Note: the PDK is modified. The flow below ran on IHP SG13G2 with a modified .lib file, in which the cells' delays, pin capacitances and power were randomly rescaled. The results are therefore not those of the original IHP SG13G2. The other PDK files (.lef, .gds, wire RC) are unchanged.

`src/rtl/debug_pkg.sv`:
```
// Shared definitions for the debug step controller: UART command codes
// and the controller state encoding (reported on state_out).
// DEBUG_CYCLE_COUNT_EN adds the SEND_CNT state for the cycle-count byte.
package debug_pkg;

  localparam logic [7:0] CMD_CONT  = 8'h63;  // 'c' continuous run
  localparam logic [7:0] CMD_STEP  = 8'h73;  // 's' enter step mode
  localparam logic [7:0] CMD_NEXT  = 8'h6E;  // 'n' single step
  localparam logic [7:0] CMD_RESET = 8'h72;  // 'r' processor soft reset

  typedef enum logic [2:0] {
    IDLE       = 3'd0,
    RUN        = 3'd1,
    STEP_WAIT  = 3'd2,
    STEP_PULSE = 3'd3,
    SEND_PC    = 3'd4,
`ifdef DEBUG_CYCLE_COUNT_EN
    SEND_CNT   = 3'd5,
`endif
    WAIT_TX    = 3'd6
  } state_t;

endpackage

```
`src/rtl/debug_cmd_decoder.sv`:
```
// Turns a strobed UART byte into one-hot command pulses; any byte that is
// not a known command code produces no pulse at all.
module debug_cmd_decoder
  import debug_pkg::*;
(
  input  logic [7:0] rx_data,
  input  logic       rx_valid,
  output logic       cmd_cont,
  output logic       cmd_step,
  output logic       cmd_next,
  output logic       cmd_reset
);

  // Match the qualified byte against each command code in the same cycle
  always_comb begin
    cmd_cont  = rx_valid && (rx_data == CMD_CONT);
    cmd_step  = rx_valid && (rx_data == CMD_STEP);
    cmd_next  = rx_valid && (rx_data == CMD_NEXT);
    cmd_reset = rx_valid && (rx_data == CMD_RESET);
  end

endmodule

```
`src/rtl/debug_step_controller.sv`:
```
// UART-driven run/step controller for a small processor. Commands start a
// free run, enter step mode, single-step or soft-reset the core; after a
// run halts or a step completes the current PC is reported over the UART.
// Define DEBUG_CYCLE_COUNT_EN to also count enabled cycles and append the
// low byte of that count to every report.
module debug_step_controller
  import debug_pkg::*;
#(
  parameter int PC_W  = 8,
  parameter int CNT_W = 8
) (
  input  logic            clk,
  input  logic            reset,
  input  logic [7:0]      rx_data,
  input  logic            rx_valid,
  input  logic [PC_W-1:0] pc_value,
  input  logic            halt_detected,
  input  logic            tx_busy,
  output logic            enable_debug,
  output logic            reset_debug,
  output logic [7:0]      tx_data,
  output logic            tx_start,
  output logic [2:0]      state_out
);

  if (PC_W < 1 || CNT_W < 1) begin : g_param_check
    $error("debug_step_controller: PC_W and CNT_W must be at least 1");
  end

  logic   cmd_cont, cmd_step, cmd_next, cmd_reset;
  state_t state;
  logic   from_step;
  logic   busy_seen;

  debug_cmd_decoder u_decoder (
    .rx_data   (rx_data),
    .rx_valid  (rx_valid),
    .cmd_cont  (cmd_cont),
    .cmd_step  (cmd_step),
    .cmd_next  (cmd_next),
    .cmd_reset (cmd_reset)
  );

  assign state_out = state;

`ifdef DEBUG_CYCLE_COUNT_EN
  logic [CNT_W-1:0] cycle_cnt;
  logic             report_last;

  // Count every cycle the core is allowed to advance; a soft reset clears it
  always_ff @(posedge clk) begin
    if (reset || reset_debug) begin
      cycle_cnt <= '0;
    end else if (enable_debug) begin
      cycle_cnt <= cycle_cnt + CNT_W'(1);
    end
  end
`endif

  // Main controller: all outputs are registered so enable/reset never glitch
  always_ff @(posedge clk) begin
    if (reset) begin
      state        <= IDLE;
      enable_debug <= 1'b0;
      reset_debug  <= 1'b0;
      tx_start     <= 1'b0;
      tx_data      <= 8'h00;
      from_step    <= 1'b0;
      busy_seen    <= 1'b0;
`ifdef DEBUG_CYCLE_COUNT_EN
      report_last  <= 1'b0;
`endif
    end else begin
      reset_debug <= 1'b0;
      tx_start    <= 1'b0;
      case (state)
        IDLE: begin
          enable_debug <= 1'b0;
          if (cmd_cont) begin
            state        <= RUN;
            enable_debug <= 1'b1;
            from_step    <= 1'b0;
          end else if (cmd_step) begin
            state     <= STEP_WAIT;
            from_step <= 1'b1;
          end else if (cmd_reset) begin
            reset_debug <= 1'b1;
          end
        end
        RUN: begin
          if (cmd_reset) begin
            enable_debug <= 1'b0;
            reset_debug  <= 1'b1;
            state        <= IDLE;
          end else if (halt_detected) begin
            enable_debug <= 1'b0;
            state        <= SEND_PC;
          end else begin
            enable_debug <= 1'b1;
          end
        end
        STEP_WAIT: begin
          enable_debug <= 1'b0;
          from_step    <= 1'b1;
          if (cmd_next) begin
            enable_debug <= 1'b1;
            state        <= STEP_PULSE;
          end else if (cmd_reset) begin
            reset_debug <= 1'b1;
          end
        end
        STEP_PULSE: begin
          enable_debug <= 1'b0;
          if (halt_detected) from_step <= 1'b0;
          state <= SEND_PC;
        end
        SEND_PC: begin
          if (halt_detected) from_step <= 1'b0;
          if (!tx_busy) begin
            tx_data   <= 8'(pc_value);
            tx_start  <= 1'b1;
            busy_seen <= 1'b0;
`ifdef DEBUG_CYCLE_COUNT_EN
            report_last <= 1'b0;
`endif
            state     <= WAIT_TX;
          end
        end
`ifdef DEBUG_CYCLE_COUNT_EN
        SEND_CNT: begin
          if (halt_detected) from_step <= 1'b0;
          if (!tx_busy) begin
            tx_data     <= 8'(cycle_cnt);
            tx_start    <= 1'b1;
            busy_seen   <= 1'b0;
            report_last <= 1'b1;
            state       <= WAIT_TX;
          end
        end
`endif
        WAIT_TX: begin
          if (halt_detected) from_step <= 1'b0;
          if (!busy_seen) begin
            if (tx_busy) busy_seen <= 1'b1;
          end else if (!tx_busy) begin
`ifdef DEBUG_CYCLE_COUNT_EN
            if (!report_last) state <= SEND_CNT;
            else
`endif
            if (from_step) state <= STEP_WAIT;
            else state <= IDLE;
          end
        end
        default: begin
          enable_debug <= 1'b0;
          state        <= IDLE;
        end
      endcase
    end
  end

endmodule

```
`config.mk`:
```
export PLATFORM = ihp-sg13g2
export DESIGN_NAME = debug_step_controller
export DESIGN_NICKNAME = d
export VERILOG_FILES = /design/src/rtl/debug_pkg.sv /design/src/rtl/debug_cmd_decoder.sv /design/src/rtl/debug_step_controller.sv
export SDC_FILE = /design/constraint.sdc
export NUM_CORES = 1
export LEC_CHECK = 0
export BUFFER_PORTS_ARGS = -buffer_cell sg13g2_buf_2
export CAP_MARGIN = 20
export CORE_AREA = 30 30 93 96
export DETAILED_ROUTE_END_ITERATION = 10
export DIE_AREA = 0 0 123 126
export LIB_FILES = /design/modified/sg13g2_stdcell_typ_1p20V_25C.lib
export PLACE_DENSITY = 0.68
export SETUP_SLACK_MARGIN = 0.15
export SLEW_MARGIN = 20
export SYNTH_ARGS = -nofsm -noshare
export SYNTH_HDL_FRONTEND = slang
export SYNTH_SLANG_ARGS = --single-unit
export TNS_END_PERCENT = 5
```
`constraint.sdc`:
```
create_clock -name clk -period 1 [get_ports clk]
set_input_delay 0.1 -clock clk [delete_from_list [all_inputs] [get_ports clk]]
set_output_delay 0.1 -clock clk [all_outputs]
set_load 0.1 [all_outputs]
```
`ihp-sg13g2_excerpts/config.mk`:
```
# From ihp-sg13g2/config.mk (excerpt)
# The design's config.mk overrides what is set with ?=.
export DONT_USE_CELLS += \
sg13g2_lgcp_1 \
sg13g2_sighold \
sg13g2_slgcp_1 \
sg13g2_dfrbp_2
export IO_PLACER_V ?= Metal2
export IO_PLACER_H ?= Metal3
export MIN_ROUTING_LAYER    ?= Metal2
export MAX_ROUTING_LAYER    ?= Metal5
```
`ihp-sg13g2_excerpts/tech.lef`:
```
# From ihp-sg13g2/lef/sg13g2_tech.lef (excerpt)
LAYER Metal2
  TYPE ROUTING ;
  DIRECTION VERTICAL ;
  PITCH 0.48 ;
  WIDTH 0.20 ;
END Metal2
LAYER Metal3
  TYPE ROUTING ;
  DIRECTION HORIZONTAL ;
  PITCH 0.42 ;
  WIDTH 0.20 ;
END Metal3
LAYER Metal4
  TYPE ROUTING ;
  DIRECTION VERTICAL ;
  PITCH 0.48 ;
  WIDTH 0.20 ;
END Metal4
LAYER Metal5
  TYPE ROUTING ;
  DIRECTION HORIZONTAL ;
  PITCH 0.42 ;
  WIDTH 0.20 ;
END Metal5
# From ihp-sg13g2/lef/sg13g2_stdcell.lef (excerpt)
SITE CoreSite
  CLASS CORE ;
  SIZE 0.48 BY 3.78 ;
END CoreSite
```
`ihp-sg13g2_excerpts/setRC.tcl`:
```
# From ihp-sg13g2/setRC.tcl (excerpt)
# Resistance in kohm and capacitance in pF, per um of wire. Final timing uses extracted values instead.
set_layer_rc -layer Metal2 -resistance 2.53519E-03 -capacitance 1.69121E-04
set_layer_rc -layer Metal3 -resistance 1.54329E-03 -capacitance 1.82832E-04
set_layer_rc -layer Metal4 -resistance 6.31424E-04 -capacitance 1.66454E-04
set_layer_rc -layer Metal5 -resistance 6.84051E-04 -capacitance 8.57431E-05
set_wire_rc -signal -resistance 2.07259E-03 -capacitance 1.73072E-04
set_wire_rc -clock -resistance 2.48603E-03 -capacitance 1.44812E-04
```
`ihp-sg13g2_excerpts/modified/cells.lib`:
```
/* modified .lib (not the original values) */
/* An excerpt, not the whole library; the values are the modified ones that the flow read. Cells:
   for some kinds of gate, the type with the most instances after synthesis of run 1. It also covers
   part of the worst setup path after layout of run 1. Delay tables are given for some arcs of that
   path, cut to the rows and columns near its slews and loads. Where several tables fit an arc's
   edges, the slowest sets its delay; tables that set no delay on this path are left out. Further
   tables are examples, with their first few index points only. Other cells, attributes and tables
   are omitted. */
/* /design/modified/sg13g2_stdcell_typ_1p20V_25C.lib (modified) */
library (sg13g2_stdcell_typ_1p20V_25C) {
  delay_model : table_lookup;
  capacitive_load_unit (1,pf);
  leakage_power_unit : "1pW";
  time_unit : "1ns";
  voltage_unit : "1V";
  nom_voltage : 1.2;
  power_lut_template (POWER_7x7ds1) {
    variable_1 : input_transition_time;
    variable_2 : total_output_net_capacitance;
  }
  lu_table_template (TIMING_DELAY_7x7ds1) {
    variable_1 : input_net_transition;
    variable_2 : total_output_net_capacitance;
  }
  power_lut_template (passive_POWER_7x1ds1) {
    variable_1 : input_transition_time;
  }
  cell (sg13g2_a21oi_1) {
    area : 9.072;
    cell_leakage_power : 195.756;
    pin (Y) {
      direction : "output";
      function : "!((A1*A2)+B1)";
      internal_power () {
        related_pin : "B1";
        rise_power (POWER_7x7ds1) {
          index_1 ("0.0186, 0.0966, 0.174");
          index_2 ("0.001, 0.0234");
          values ( \
            "0.00123468, 0.00148102", \
            "0.00120195, 0.00134401", \
            "0.00128673, 0.00130186" \
          );
        }
      }
    }
    pin (A1) {
      direction : "input";
      capacitance : 0.00229058;
    }
    pin (A2) {
      direction : "input";
      capacitance : 0.00231761;
    }
    pin (B1) {
      direction : "input";
      capacitance : 0.0021875;
    }
  }
  cell (sg13g2_a221oi_1) {
    area : 14.5152;
    pin (Y) {
      direction : "output";
      function : "!((A1*A2)+(B1*B2)+C1)";
      timing () {
        related_pin : "B1";
        timing_sense : negative_unate;
        timing_type : combinational;
        when : "(A1 * !A2 * B2 * !C1)";
        cell_rise (TIMING_DELAY_7x7ds1) {
          index_1 ("0.0186, 0.0966");
          index_2 ("0.001, 0.0234, 0.039");
          values ( \
            "0.0887551, 0.275496, 0.403422", \
            "0.113558, 0.303134, 0.431615" \
          );
        }
      }
    }
    pin (A1) {
      direction : "input";
      capacitance : 0.00225458;
    }
    pin (A2) {
      direction : "input";
      capacitance : 0.00228188;
    }
    pin (B1) {
      direction : "input";
      capacitance : 0.00222264;
    }
    pin (B2) {
      direction : "input";
      capacitance : 0.00229565;
    }
    pin (C1) {
      direction : "input";
      capacitance : 0.00217048;
    }
  }
  cell (sg13g2_and4_1) {
    area : 14.5152;
    cell_leakage_power : 249.131;
    pin (X) {
      direction : "output";
      function : "(A*B*C*D)";
      timing () {
        related_pin : "A";
        timing_sense : positive_unate;
        timing_type : combinational;
        cell_rise (TIMING_DELAY_7x7ds1) {
          index_1 ("0.0186, 0.0966, 0.174");
          index_2 ("0.001, 0.0234, 0.039");
          values ( \
            "0.0864751, 0.149454, 0.184086", \
            "0.109334, 0.172834, 0.207404", \
            "0.128003, 0.1922, 0.227001" \
          );
        }
      }
    }
    pin (A) {
      direction : "input";
      capacitance : 0.00241717;
    }
    pin (B) {
      direction : "input";
      capacitance : 0.00254571;
    }
    pin (C) {
      direction : "input";
      capacitance : 0.00254101;
    }
    pin (D) {
      direction : "input";
      capacitance : 0.00254913;
    }
  }
  cell (sg13g2_buf_1) {
    area : 7.2576;
    cell_leakage_power : 260.348;
    pin (X) {
      direction : "output";
      function : "A";
      timing () {
        related_pin : "A";
        timing_sense : positive_unate;
        timing_type : combinational;
        cell_fall (TIMING_DELAY_7x7ds1) {
          index_1 ("0.0186, 0.0966");
          index_2 ("0.001, 0.0234, 0.039");
          values ( \
            "0.0331999, 0.0679713, 0.0899476", \
            "0.0538532, 0.0895457, 0.111564" \
          );
        }
      }
    }
    pin (A) {
      direction : "input";
      capacitance : 0.00172018;
    }
  }
  cell (sg13g2_dfrbpq_1) {
    area : 48.9888;
    cell_leakage_power : 857.667;
    pin (Q) {
      direction : "output";
      function : "IQ";
    }
    pin (CLK) {
      direction : "input";
      capacitance : 0.00202187;
      internal_power () {
        rise_power (passive_POWER_7x1ds1) {
          index_1 ("0.0186, 0.0966, 0.174");
          values ( \
            "0.00751182, 0.00724914, 0.00726709" \
          );
        }
      }
    }
    pin (D) {
      direction : "input";
      capacitance : 0.00103632;
    }
    pin (RESET_B) {
      direction : "input";
      capacitance : 0.00371326;
    }
    ff (IQ,IQN) {
      clear : "RESET_B'";
      clocked_on : "CLK";
      next_state : "D";
    }
  }
  cell (sg13g2_dfrbpq_2) {
    area : 50.8032;
    pin (Q) {
      direction : "output";
      function : "IQ";
      timing () {
        related_pin : "CLK";
        timing_sense : non_unate;
        timing_type : rising_edge;
        cell_fall (TIMING_DELAY_7x7ds1) {
          index_1 ("0.0186, 0.0966");
          index_2 ("0.001, 0.0468");
          values ( \
            "0.143445, 0.197085", \
            "0.175761, 0.22934" \
          );
        }
      }
    }
    pin (CLK) {
      direction : "input";
      capacitance : 0.00202871;
    }
    pin (D) {
      direction : "input";
      capacitance : 0.00103899;
    }
    pin (RESET_B) {
      direction : "input";
      capacitance : 0.00374543;
    }
    ff (IQ,IQN) {
      clear : "RESET_B'";
      clocked_on : "CLK";
      next_state : "D";
    }
  }
  cell (sg13g2_inv_1) {
    area : 5.4432;
    cell_leakage_power : 149.318;
    pin (Y) {
      direction : "output";
      function : "!(A)";
      timing () {
        related_pin : "A";
        timing_sense : negative_unate;
        timing_type : combinational;
        cell_rise (TIMING_DELAY_7x7ds1) {
          index_1 ("0.0186, 0.0966");
          index_2 ("0.001, 0.0234, 0.039");
          values ( \
            "0.0178913, 0.0738603, 0.111479", \
            "0.0346551, 0.11082, 0.149938" \
          );
        }
      }
    }
    pin (A) {
      direction : "input";
      capacitance : 0.00215059;
    }
  }
  cell (sg13g2_nand2_1) {
    area : 7.2576;
    cell_leakage_power : 200.677;
    pin (Y) {
      direction : "output";
      function : "!(A*B)";
      internal_power () {
        related_pin : "B";
        rise_power (POWER_7x7ds1) {
          index_1 ("0.0186, 0.0966, 0.174");
          index_2 ("0.001, 0.0234, 0.039");
          values ( \
            "0.0012468, 0.0013411, 0.00132532", \
            "0.00114929, 0.00125409, 0.00125741", \
            "0.00122365, 0.00121467, 0.00123839" \
          );
        }
      }
    }
    pin (A) {
      direction : "input";
      capacitance : 0.0024819;
    }
    pin (B) {
      direction : "input";
      capacitance : 0.00256118;
    }
  }
  cell (sg13g2_nand2b_1) {
    area : 9.072;
    pin (Y) {
      direction : "output";
      function : "!(!A_N*B)";
      timing () {
        related_pin : "A_N";
        timing_sense : positive_unate;
        timing_type : combinational;
        cell_fall (TIMING_DELAY_7x7ds1) {
          index_1 ("0.0186, 0.0966, 0.174");
          index_2 ("0.001, 0.0234");
          values ( \
            "0.0507467, 0.128536", \
            "0.0768351, 0.155104", \
            "0.0930204, 0.17153" \
          );
        }
      }
    }
    pin (A_N) {
      direction : "input";
      capacitance : 0.00192827;
    }
    pin (B) {
      direction : "input";
      capacitance : 0.00260182;
    }
  }
  cell (sg13g2_nor2_1) {
    area : 7.2576;
    cell_leakage_power : 130.19;
    pin (Y) {
      direction : "output";
      function : "!(A+B)";
      timing () {
        related_pin : "A";
        timing_sense : negative_unate;
        timing_type : combinational;
        cell_rise (TIMING_DELAY_7x7ds1) {
          index_1 ("0.0186, 0.0966, 0.174");
          index_2 ("0.001, 0.0234");
          values ( \
            "0.0360752, 0.148709", \
            "0.0564251, 0.175474", \
            "0.0674825, 0.198829" \
          );
        }
      }
    }
    pin (A) {
      direction : "input";
      capacitance : 0.00301027;
    }
    pin (B) {
      direction : "input";
      capacitance : 0.00288987;
    }
  }
  cell (sg13g2_o21ai_1) {
    area : 9.072;
    cell_leakage_power : 291.272;
    pin (Y) {
      direction : "output";
      function : "!((A1+A2)*B1)";
      timing () {
        related_pin : "A1";
        timing_sense : negative_unate;
        timing_type : combinational;
        cell_rise (TIMING_DELAY_7x7ds1) {
          index_1 ("0.0186, 0.0966, 0.174");
          index_2 ("0.001, 0.0234");
          values ( \
            "0.0421101, 0.140885", \
            "0.0600694, 0.1613", \
            "0.0717469, 0.178772" \
          );
        }
      }
    }
    pin (A1) {
      direction : "input";
      capacitance : 0.0023938;
    }
    pin (A2) {
      direction : "input";
      capacitance : 0.00237183;
    }
    pin (B1) {
      direction : "input";
      capacitance : 0.00227884;
    }
  }
  cell (sg13g2_or3_1) {
    area : 12.7008;
    cell_leakage_power : 168.254;
    pin (X) {
      direction : "output";
      function : "(A+B+C)";
      timing () {
        related_pin : "A";
        timing_sense : positive_unate;
        timing_type : combinational;
        cell_rise (TIMING_DELAY_7x7ds1) {
          index_1 ("0.0186, 0.0966");
          index_2 ("0.001, 0.0234");
          values ( \
            "0.0516451, 0.105758", \
            "0.0843536, 0.138782" \
          );
        }
      }
    }
    pin (A) {
      direction : "input";
      capacitance : 0.00179002;
    }
    pin (B) {
      direction : "input";
      capacitance : 0.00174406;
    }
    pin (C) {
      direction : "input";
      capacitance : 0.00165813;
    }
  }
  cell (sg13g2_tiehi) {
    area : 7.2576;
    cell_leakage_power : 99.293;
    pin (L_HI) {
      direction : "output";
      function : "1";
    }
  }
}
```
Results with the modified .lib:
# The excerpt's cells in the synthesized netlist of run 1
[synth_cells_by_type]
columns = ["lib_cell", "n", "area_um2"]
rows = [
  ["nand2_1", 19, 137.9],
  ["dfrbpq_1", 16, 783.8],
  ["a21oi_1", 13, 117.9],
  ["o21ai_1", 7, 63.5],
  ["nor2_1", 7, 50.8],
  ["inv_1", 6, 32.7],
  ["buf_1", 5, 36.3],
  ["a221oi_1", 4, 58.1],
  ["or3_1", 2, 25.4],
  ["nand2b_1", 2, 18.1],
  ["and4_1", 1, 14.5],
  ["tiehi", 1, 7.3],
  ["types not in the excerpt (13)", 24, 275.8],
  ["all cells", 107, 1622.0],
]

# Slew, load and delay along the final worst setup path of run 1
# With extracted wires. A load is pins plus wire; the timer also models wire resistance, so a delay can differ from the table's value at that load.
[layout_launch]
path_kind = "flip-flop to flip-flop"
launch_clk_at_ns = 0.1065
[layout_path_arcs]
columns = ["lib_cell", "pins", "edges", "wire_delay_in_ns", "in_slew_ns", "load_cap_pF", "cell_delay_ns"]
rows = [
  ["dfrbpq_2", "CLK -> Q", "rise -> fall", 0.0000, 0.0292, 0.0112, 0.1598],
  ["buf_1", "A -> X", "fall -> fall", 0.0001, 0.0264, 0.0354, 0.0868],
  ["nand2b_1", "A_N -> Y", "fall -> fall", 0.0006, 0.0725, 0.0134, 0.1120],
  ["a22oi_1", "A2 -> Y", "fall -> rise", 0.0001, 0.0727, 0.0036, 0.0911],
  ["nand2_1", "B -> Y", "rise -> fall", 0.0000, 0.0683, 0.0041, 0.0526],
  ["a221oi_1", "B1 -> Y", "fall -> rise", 0.0000, 0.0321, 0.0045, 0.1225],
]
[layout_path_end]
t_arrival_ns = 0.7322
required_time_ns = 0.9797
setup_slack_ns = 0.2475

Results with the modified .lib:
==> results of run 1 <==
==> synthesized netlist by cell type, types with 3 or more instances <==
cell type and n:
nand3b_1 3, buf_1 5, inv_1 6, o21ai_1 7
a221oi_1 4, a21o_1 3, nand4_1 3, dfrbpq_1 16
nor2_1 7, nand2_1 19, a21oi_1 13
==> stage by stage <==
| step | instances | power, mW | setup slack, ns | hold slack [ns] | util |
|---|---|---|---|---|---|
| CTS | 164 | 0.862 | 0.243 | 0.0840 | 0.525 |
| finish | 164 | 0.854 | 0.248 | 0.0891 | 0.525 |
| floorplan | 122 | 0.612 | 0.160 | 0.185 | - |
| global route | 164 | 0.897 | 0.191 | 0.0805 | 0.525 |
| detailed placement | 156 | 0.639 | 0.189 | 0.202 | 0.508 |
| global placement | 156 | 0.637 | 0.241 | 0.200 | 0.508 |
==> per-layer routing <==
metal / GRT usage / wire length (um) / vias to the layer above
Metal4: 0 / 81 / 0
Metal5: 0 / 0 / -
Metal1: - / - / 479
Metal2: 0.0902 / 2110 / 387
Metal3: 0.0612 / 1800 / 20
==> power by group <==
group	switching, mW	internal, mW
clock network	0.134	0.0851
registers	0.000250	0.590
logic	0.0281	0.0165
total	0.162	0.692
==> cells in the final DEF, fill, tap and decap left out, drive strengths merged, types with 3 or more instances in the layout <==
master / n
buf: 48
nand2: 19
tiehi: 16
dfrbpq: 16
a21oi: 13
nor2: 8
o21ai: 7
inv: 6
a221oi: 4
nor3: 4
nand3b: 3
a21o: 3
nand4: 3
==> cell type report <==
class                   count  area share
clock buffers               8      0.0319
inverters                   6      0.0155
multi-input cells          78       0.355
repair buffers             40       0.167
tie cells                  16      0.0552
flip-flops and latches     16       0.375
==> cells by family (layout without fill, tap and decap cells) <==
logic type             after synthesis  in the layout  share of synthesized area
AND/OR/NAND/NOR                     50             50                      0.283
AO/OA/AOI/OAI                       28             28                      0.178
flip-flops                          16             16                      0.483
buffers and inverters               12             54                     0.0515
other                                1             16                    0.00447
==> flip-flops by register name, indices dropped and copies added, names as in the netlist <==
name / flops
tx_start: 1
busy_seen: 1
enable_debug: 1
reset_debug: 1
state_out: 3
from_step: 1
tx_data: 8
==> how the worst max path moves through the flow <==
stage / from / end / cells after the start
after global placement: rx_data[7] / state_out[2] / 6
after global routing: state_out[1] / enable_debug / 4
final: state_out[2] / from_step / 5
after detailed placement: rx_data[7] / state_out[2] / 6
after floorplan: state_out[1] / enable_debug / 5
after CTS: state_out[1] / enable_debug / 4
==> run_results.csv, run 1 <==
group,metric,value,unit
pwr,vdd.ir_drop.worst,1.37,mV
timing,maxSlewViolCount,0,
yosys,ys_ff_latch,16,
clock_tree,cts_max_level,2,
clock_tree,postCtsResizedCells,0,
flow_run,max-cap-violations,0,
setup_path,rr_startpoint,"state_out[2]",
yosys,ys_seq_area_frac,0.483,
timing,rsz0062_at_grt,"false",
layout,nets,184,
timing,period_share,0.752,
global_routing,grt_pass1_vias,929,
clock_tree,clockRootBuffer,"buf_2",
min_path,hold_path.class,"in -> reg",
floorplan,fp.dieH,126,um
timing,worst_slew_pin_slew,0.198,ns
timing,maxSlewHeadroom,0.921,
setup_path,critical_path_class,"reg -> reg",
setup_path,reg2reg_depth,5,
yosys,syn_area,0.00162,mm2
min_path,hold_end,"state_out[0]",
clock_tree,path_clk_slew,0.03,ns
timing,setup_viol,0,
min_path,hold_path_depth,2,
global_routing,grt_overflow,0,
floorplan,ioPinCount,35,
floorplan,core,0.00401,mm2
drt,avgViaCountPerCell,5.40,
yosys,yosysTopAreaCellShare,0.483,
drt,wire_per_inst,24.3,um
timing,drv_fanout,0,
drt,drt_iter0_drc,29,
drt,drc,0,
drt,ant_nets,0,
clock_tree,cts_setup_buffers,0,
setup_path,crit_path_max_fanout,8,
timing,hold_viol,0,
setup_path,max_stage_delay,0.16,ns
clock_tree,clk_path_buf_depth,2,
clock_tree,ctsHoldBuffers,0,
layout,design_area,0.00210,mm2
floorplan,die_x,123,um
timing,min_period,0.752,ns
layout,fill_cells,251,
yosys,synth_cell_types,25,
drt,vias,886,
floorplan,tapCellCount,0,
global_routing,grt_pass1_wl,6.14,mm
drt,wl,3.99,mm
setup_path,crit_arrival,0.73,ns
global_routing,antenna_found_initial,0,
placed_design,dpl.hpwl,3.26,mm
setup_path,crit_chain,"buf_1, nand2b_1, a22oi_1, nand2_1, a221oi_1",
setup_path,path_buf_inv,1,
floorplan,start_util,0.405,
drt,dr.pass1.iters,4,
clock_tree,cts_tree,"done",
floorplan,fp-row-count,17,
yosys,syn_area_per_cell,15.2,um2
yosys,synthTopCellsByArea,"dfrbpq_1 (48%), nand2_1 (8.5%), a21oi_1 (7.3%), o21ai_1 (3.9%), a221oi_1 (3.6%)",
placed_design,gp_congestion,0.538,
setup_path,reg2reg_to,"from_step",
outcome,status,"finished clean",
min_path,min_from,"reset",
setup_path,slowest_stage,"dfrbpq_2",
floorplan,dieArea,0.0155,mm2
global_routing,grt_use_total,0.0370,
timing,fmax,1330,MHz
timing,finClkSkew,0.00536,ns
placed_design,place.port_buffers,34,
layout,multi_input_area,748,um2
setup_path,cp-end-kind,"flip-flop",
clock_tree,cts_made_buffers,5,
placed_design,dpl_cell_area,0.00204,mm2
setup_path,ff2ff_setup_slack,0.25,ns
pwr,p_leak,221,nW
yosys,synth_area_leader_cell,"dfrbpq_1",
setup_path,startpoint_type,"flip-flop",
layout,syn2layout_area_growth,29.8,%
yosys,ys_warn_count,1,
yosys,dominantRegCellSynth,"dfrbpq_1",
timing,setup_tns,0,ns
layout,drive_above_1_share,0.274,
clock_tree,clock_sinks,16,
setup_path,required,0.98,ns
layout,n_antenna_cell,0,
layout,regArea,789,um2
yosys,syn_inst,107,
setup_path,path_delay_family,"compound AO/OA/AOI/OAI gates",
global_routing,grt_max_degree,9,
pwr,pwr_density_cell,406,mW/mm2
clock_tree,clkLatencyLatePin,0.11,ns
No activity file was read; power rests on OpenSTA's default activity.
==> run 2: changes to the inputs <==
- clock period: 1 -> 0.8 ns (I/O delays scaled with it)
Results with the modified .lib:
==> run 2 against run 1 <==
  * Clock-buffer cell count did not move
  * Power up 24%
  * Routed wire length rose by 2.9%
  * Register-to-register slack got worse by 0.14 ns
  * First-iteration DRC count increased by 76%
  * Sequential share of layout area shrank 2.8 points
  * Via count is 8.2% higher
==> run_results.csv, run 2 (synthesis results as in run 1) <==
group,metric,value,unit
outcome,status,"finished clean",
timing,drv_fanout,0,
placed_design,dpl.hpwl,3.24,mm
floorplan,ioPinCount,35,
clock_tree,clk_path_buf_depth,2,
flow_run,max-cap-violations,0,
placed_design,place.port_buffers,34,
setup_path,path_delay_family,"simple AND/OR/NAND/NOR gates",
drt,vias,959,
global_routing,grt_pass1_wl,6.17,mm
timing,period_share,0.867,
timing,worst_slew_pin_slew,0.140,ns
global_routing,grt_use_total,0.0369,
setup_path,crit_path_max_fanout,7,
layout,design_area,0.00227,mm2
setup_path,critical_path_class,"reg -> reg",
pwr,p_total,1.06,mW
global_routing,grt_overflow,0,
setup_path,slowest_stage,"dfrbpq_2",
layout,stdcell_count,182,
timing,hold_viol,0,
pwr,pwr_density_cell,465,mW/mm2
clock_tree,clkLatencyLatePin,0.10,ns
setup_path,required,0.81,ns
pwr,p_leak,204,nW
placed_design,gp_congestion,0.539,
drt,ant_nets,0,
timing,setup_viol,0,
layout,layout_common_cells,"buf_2 (43), buf_1 (23), nand2_1 (19)",
clock_tree,cts_tree,"done",
clock_tree,cts_max_level,2,
layout,final_util,0.567,
setup_path,reg2reg_to,"state_out[2]",
drt,avgViaCountPerCell,5.27,
floorplan,start_util,0.405,
drt,dr.pass1.iters,4,
clock_tree,path_clk_slew,0.03,ns
timing,maxSlewHeadroom,0.944,
setup_path,worst_path_most_repeated_cell,"buf_1",
floorplan,tapCellCount,0,
global_routing,grt_pass1_vias,933,
timing,setup_tns,0,ns
clock_tree,clockRootBuffer,"buf_2",
drt,wire_per_inst,22.5,um
setup_path,ff2ff_setup_slack,0.11,ns
placed_design,dp_slack,0.0211,ns
layout,top_register,"tx_data",
layout,nets,202,
setup_path,crit_end,"state_out[2]",
setup_path,rr_startpoint,"state_out[1]",
setup_path,max_stage_delay,0.18,ns
setup_path,crit_chain,"nor4_2, buf_1, buf_1, o21ai_1, a21oi_1, and4_1",
floorplan,core,0.00401,mm2
floorplan,dieArea,0.0155,mm2
min_path,hold_path_depth,2,
drt,wl,4.10,mm
floorplan,fp.dieH,126,um
placed_design,dpl_cell_area,0.00206,mm2
setup_path,reg2reg_depth,6,
clock_tree,clock_sinks,16,
setup_path,cp-end-kind,"flip-flop",
clock_tree,cts_made_buffers,5,
global_routing,antenna_found_initial,0,
layout,syn2layout_area_growth,40.2,%
timing,finClkSkew,0.00111,ns
global_routing,grt_max_degree,9,
floorplan,die_x,123,um
timing,rsz0062_at_grt,"true",
placed_design,dpl.cell_count,157,
pwr,vdd.ir_drop.worst,2.19,mV
min_path,hold_path.class,"in -> reg",
timing,fmax,1440,MHz
setup_path,path_buf_inv,2,
clock_tree,ctsHoldBuffers,0,
drt,drt_iter0_drc,51,
layout,n_antenna_cell,0,
layout,drive_above_1_share,0.302,
timing,min_period,0.693,ns
floorplan,fp-row-count,17,
timing,fin_ws,0.107,ns
setup_path,startpoint_type,"flip-flop",
setup_path,crit_arrival,0.70,ns
layout,largest_register_ffs,8,
setup_path,critical_path_cell_count,6,
timing,hold_ws,0.0692,ns
setup_path,startpoint,"state_out[1]",
drt,drc,0,
timing,maxSlewViolCount,0,
layout,final_common_cell,"buf_2",
[run 2: worst min path at each step]
stage	start	end	slack [ns]
2_1_floorplan	pc_value[0]	tx_data[0]	0.16
3_3_place_gp	reset	state_out[0]	0.18
3_5_place_dp	reset	state_out[0]	0.18
4_1_cts	reset	state_out[0]	0.06
5_1_grt	reset	from_step	0.07
6_report	reset	state_out[0]	0.07
[run 2: layout make-up]
class	instances	area, um2
inverter	6	39.9
multi-input combinational	78	771
clock buffer	8	67.1
sequential	16	789
timing repair buffer	58	490
fill	247	1740
tie	16	116
[run 2: worst register-to-register path: stages (launching register included)]
cell	delay (ns)
dfrbpq_2	0.18
nor4_2	0.09
buf_1	0.06
buf_1	0.04
o21ai_1	0.06
a21oi_1	0.07
and4_1	0.10
[run 2: repair_timing]
item                                    in CTS  in global routing
gates resized for setup                      5                  2
endpoints found under the setup margin      15                 15
setup buffers                               12                  5
gates cloned                                 0                  0
pin swaps                                    7                  2
[run 2: metal layers]
metal | share of wire | wire length (um) | track usage | vias up
Metal1 | - | - | - | 515
Metal2 | 0.54 | 2210 | 0.0932 | 411
Metal3 | 0.44 | 1810 | 0.0588 | 33
Metal4 | 0.020 | 84 | 0 | 0
Metal5 | 0 | 0 | 0 | -
[run 2: report_power, final]
group          internal [mW]  switching (mW)
combinational         0.0219          0.0363
sequential             0.738        0.000424
clock                  0.106           0.153
total                  0.866           0.190
==> run 3: changes to the inputs <==
- GPL_TIMING_DRIVEN: unset -> 0
Results with the modified .lib:
==> run 3 against run 2 <==
  * Via count grew 2.7%
  * Critical path type unchanged
  * Power grew 0.46%
  * Worst hold slack gained 0.028 ns
  * Clock skew shrank 0.00066 ns
  * Routed wire length grew 2.2%
  * Sequential share of layout area shrank 1.8 points
  * Sequential power is essentially flat
==> run_results.csv, run 3 (synthesis results as in run 1) <==
group,metric,value,unit
timing,maxSlewHeadroom,0.931,
setup_path,rr_startpoint,"state_out[1]",
pwr,pwr_density_cell,442,mW/mm2
setup_path,critical_path_class,"reg -> reg",
timing,hold_viol,0,
pwr,p_total,1.06,mW
clock_tree,clkLatencyLatePin,0.11,ns
timing,drv_fanout,0,
setup_path,crit_arrival,0.72,ns
placed_design,place.port_buffers,33,
timing,fin_ws,0.0648,ns
drt,vias,985,
clock_tree,cts_max_level,2,
drt,wire_per_inst,23.2,um
timing,min_period,0.735,ns
pwr,p_switching,195,uW
outcome,status,"finished clean",
layout,multi_input_area,786,um2
layout,syn2layout_area_growth,48.0,%
pwr,seqPwrFrac,0.696,
timing,finClkSkew,0.000451,ns
layout,drive_above_1_share,0.365,
setup_path,reg2reg_to,"state_out[0]",
setup_path,startpoint_type,"flip-flop",
floorplan,ioPinCount,35,
global_routing,grt_pass1_wl,6.18,mm
floorplan,die_x,123,um
timing,fmax,1360,MHz
floorplan,fp-row-count,17,
pwr,p_leak,205,nW
setup_path,reg2reg_depth,7,
placed_design,dpl_cell_area,0.00213,mm2
drt,avgViaCountPerCell,5.44,
layout,regArea,789,um2
drt,routed.top_layer,"Metal4",
clock_tree,clockRootBuffer,"buf_2",
setup_path,required,0.78,ns
setup_path,ff2ff_setup_slack,0.06,ns
timing,period_share,0.919,
clock_tree,path_clk_slew,0.03,ns
placed_design,dpl.hpwl,3.21,mm
layout,top_register,"tx_data",
global_routing,grt_overflow,0,
clock_tree,clk_path_buf_depth,2,
min_path,min_from,"pc_value[2]",
clock_tree,cts_made_buffers,5,
floorplan,tapCellCount,0,
timing,rsz0062_at_grt,"true",
global_routing,grt_max_degree,9,
drt,wl,4.19,mm
setup_path,crit_path_max_fanout,6,
placed_design,gp_congestion,0.541,
floorplan,start_util,0.405,
layout,layout_common_cells,"buf_2 (44), nand2_1 (19), tiehi (16)",
drt,wl_metal4,247,um
drt,drc,0,
min_path,hold_path_depth,3,
flow_run,max-cap-violations,0,
pwr,pwr-share-clk,0.249,
clock_tree,clock_sinks,16,
layout,nets,201,
min_path,hold_end,"tx_data[2]",
drt,ant_nets,0,
pwr,internal_power,866,uW
layout,design_area,0.00240,mm2
placed_design,dp_slack,-0.0573,ns
floorplan,fp.dieH,126,um
timing,setup_viol,0,
layout,largest_register_ffs,8,
pwr,vdd.ir_drop.worst,4.14,mV
layout,final_common_cell,"buf_2",
floorplan,core,0.00401,mm2
layout,n_antenna_cell,0,
global_routing,antenna_found_initial,0,
layout,fill_cells,231,
drt,wl_metal3,1.86,mm
pwr,p_sw_frac,0.184,
setup_path,cp-end-kind,"flip-flop",
min_path,hold_path.class,"in -> reg",
pwr,power.share.combinational,0.055,
drt,dr.pass1.iters,4,
global_routing,grt_pass1_vias,953,
drt,wl_metal2,2.09,mm
drt,drt_iter0_drc,38,
timing,worst_slew_pin_slew,0.172,ns
global_routing,grt_use_total,0.0367,
clock_tree,cts_tree,"done",
timing,maxSlewViolCount,0,
floorplan,dieArea,0.0155,mm2
-- run 3: layout make-up --
type	instances	share of cell area
Inverter	6	0.0166
Timing Repair Buffer	51	0.212
Tie cell	16	0.0484
Clock buffer	8	0.0280
Sequential cell	16	0.329
Buffer	6	0.0393
Multi-Input combinational cell	78	0.327
-- run 3: worst max-delay path, cell delays in order, from the launching register on --
cell	delay [ns]
dfrbpq_2	0.16
buf_8	0.04
buf_16	0.04
buf_1	0.05
inv_4	0.03
nor3_2	0.08
o21ai_1	0.07
a221oi_1	0.14
-- run 3: routing by layer --
metal / up-vias / global-route usage
Metal1: 517 / -
Metal2: 417 / 0.0869
Metal3: 51 / 0.0628
Metal4: 0 / 0
Metal5: - / 0
-- run 3: what timing repair did --
action | in CTS | in global routing
resized for setup | 6 | 13
hold buffers | 0 | 0
setup endpoints to repair | 15 | 16
setup buffers | 10 | 3
pin swaps | 6 | 9
-- run 3: power by group through the flow --
stage | sequential [mW] | combinational [mW] | clock (mW)
after floorplan | 0.745 | 0.0209 | 0
after global placement | 0.744 | 0.0513 | 0
after detailed placement | 0.744 | 0.0553 | 0
after CTS | 0.738 | 0.0564 | 0.279
after global routing | 0.737 | 0.0673 | 0.316
final | 0.738 | 0.0588 | 0.264
-- run 3: metrics by stage --
step	util	std cells	TNS [ns]	hold WS, ns
after floorplan	-	122	0	0.165
after global placement	0.523	155	0	0.207
after detailed placement	0.532	160	-0.469	0.209
after CTS	0.578	178	0	0.0938
after global routing	0.599	181	0	0.0833
final	0.599	181	0	0.0970
-- run 3: worst max-delay path by stage --
stage | cells after the start | slack (ns) | start | endpoint
3_3_place_gp | 6 | 0.02 | rx_data[7] | state_out[2]
4_1_cts | 6 | 0.04 | state_out[1] | enable_debug
5_1_grt | 7 | 0.01 | state_out[1] | state_out[0]
2_1_floorplan | 6 | 0.02 | state_out[2] | tx_data[0]
3_5_place_dp | 6 | -0.06 | state_out[0] | tx_data[6]
6_report | 7 | 0.06 | state_out[1] | state_out[0]
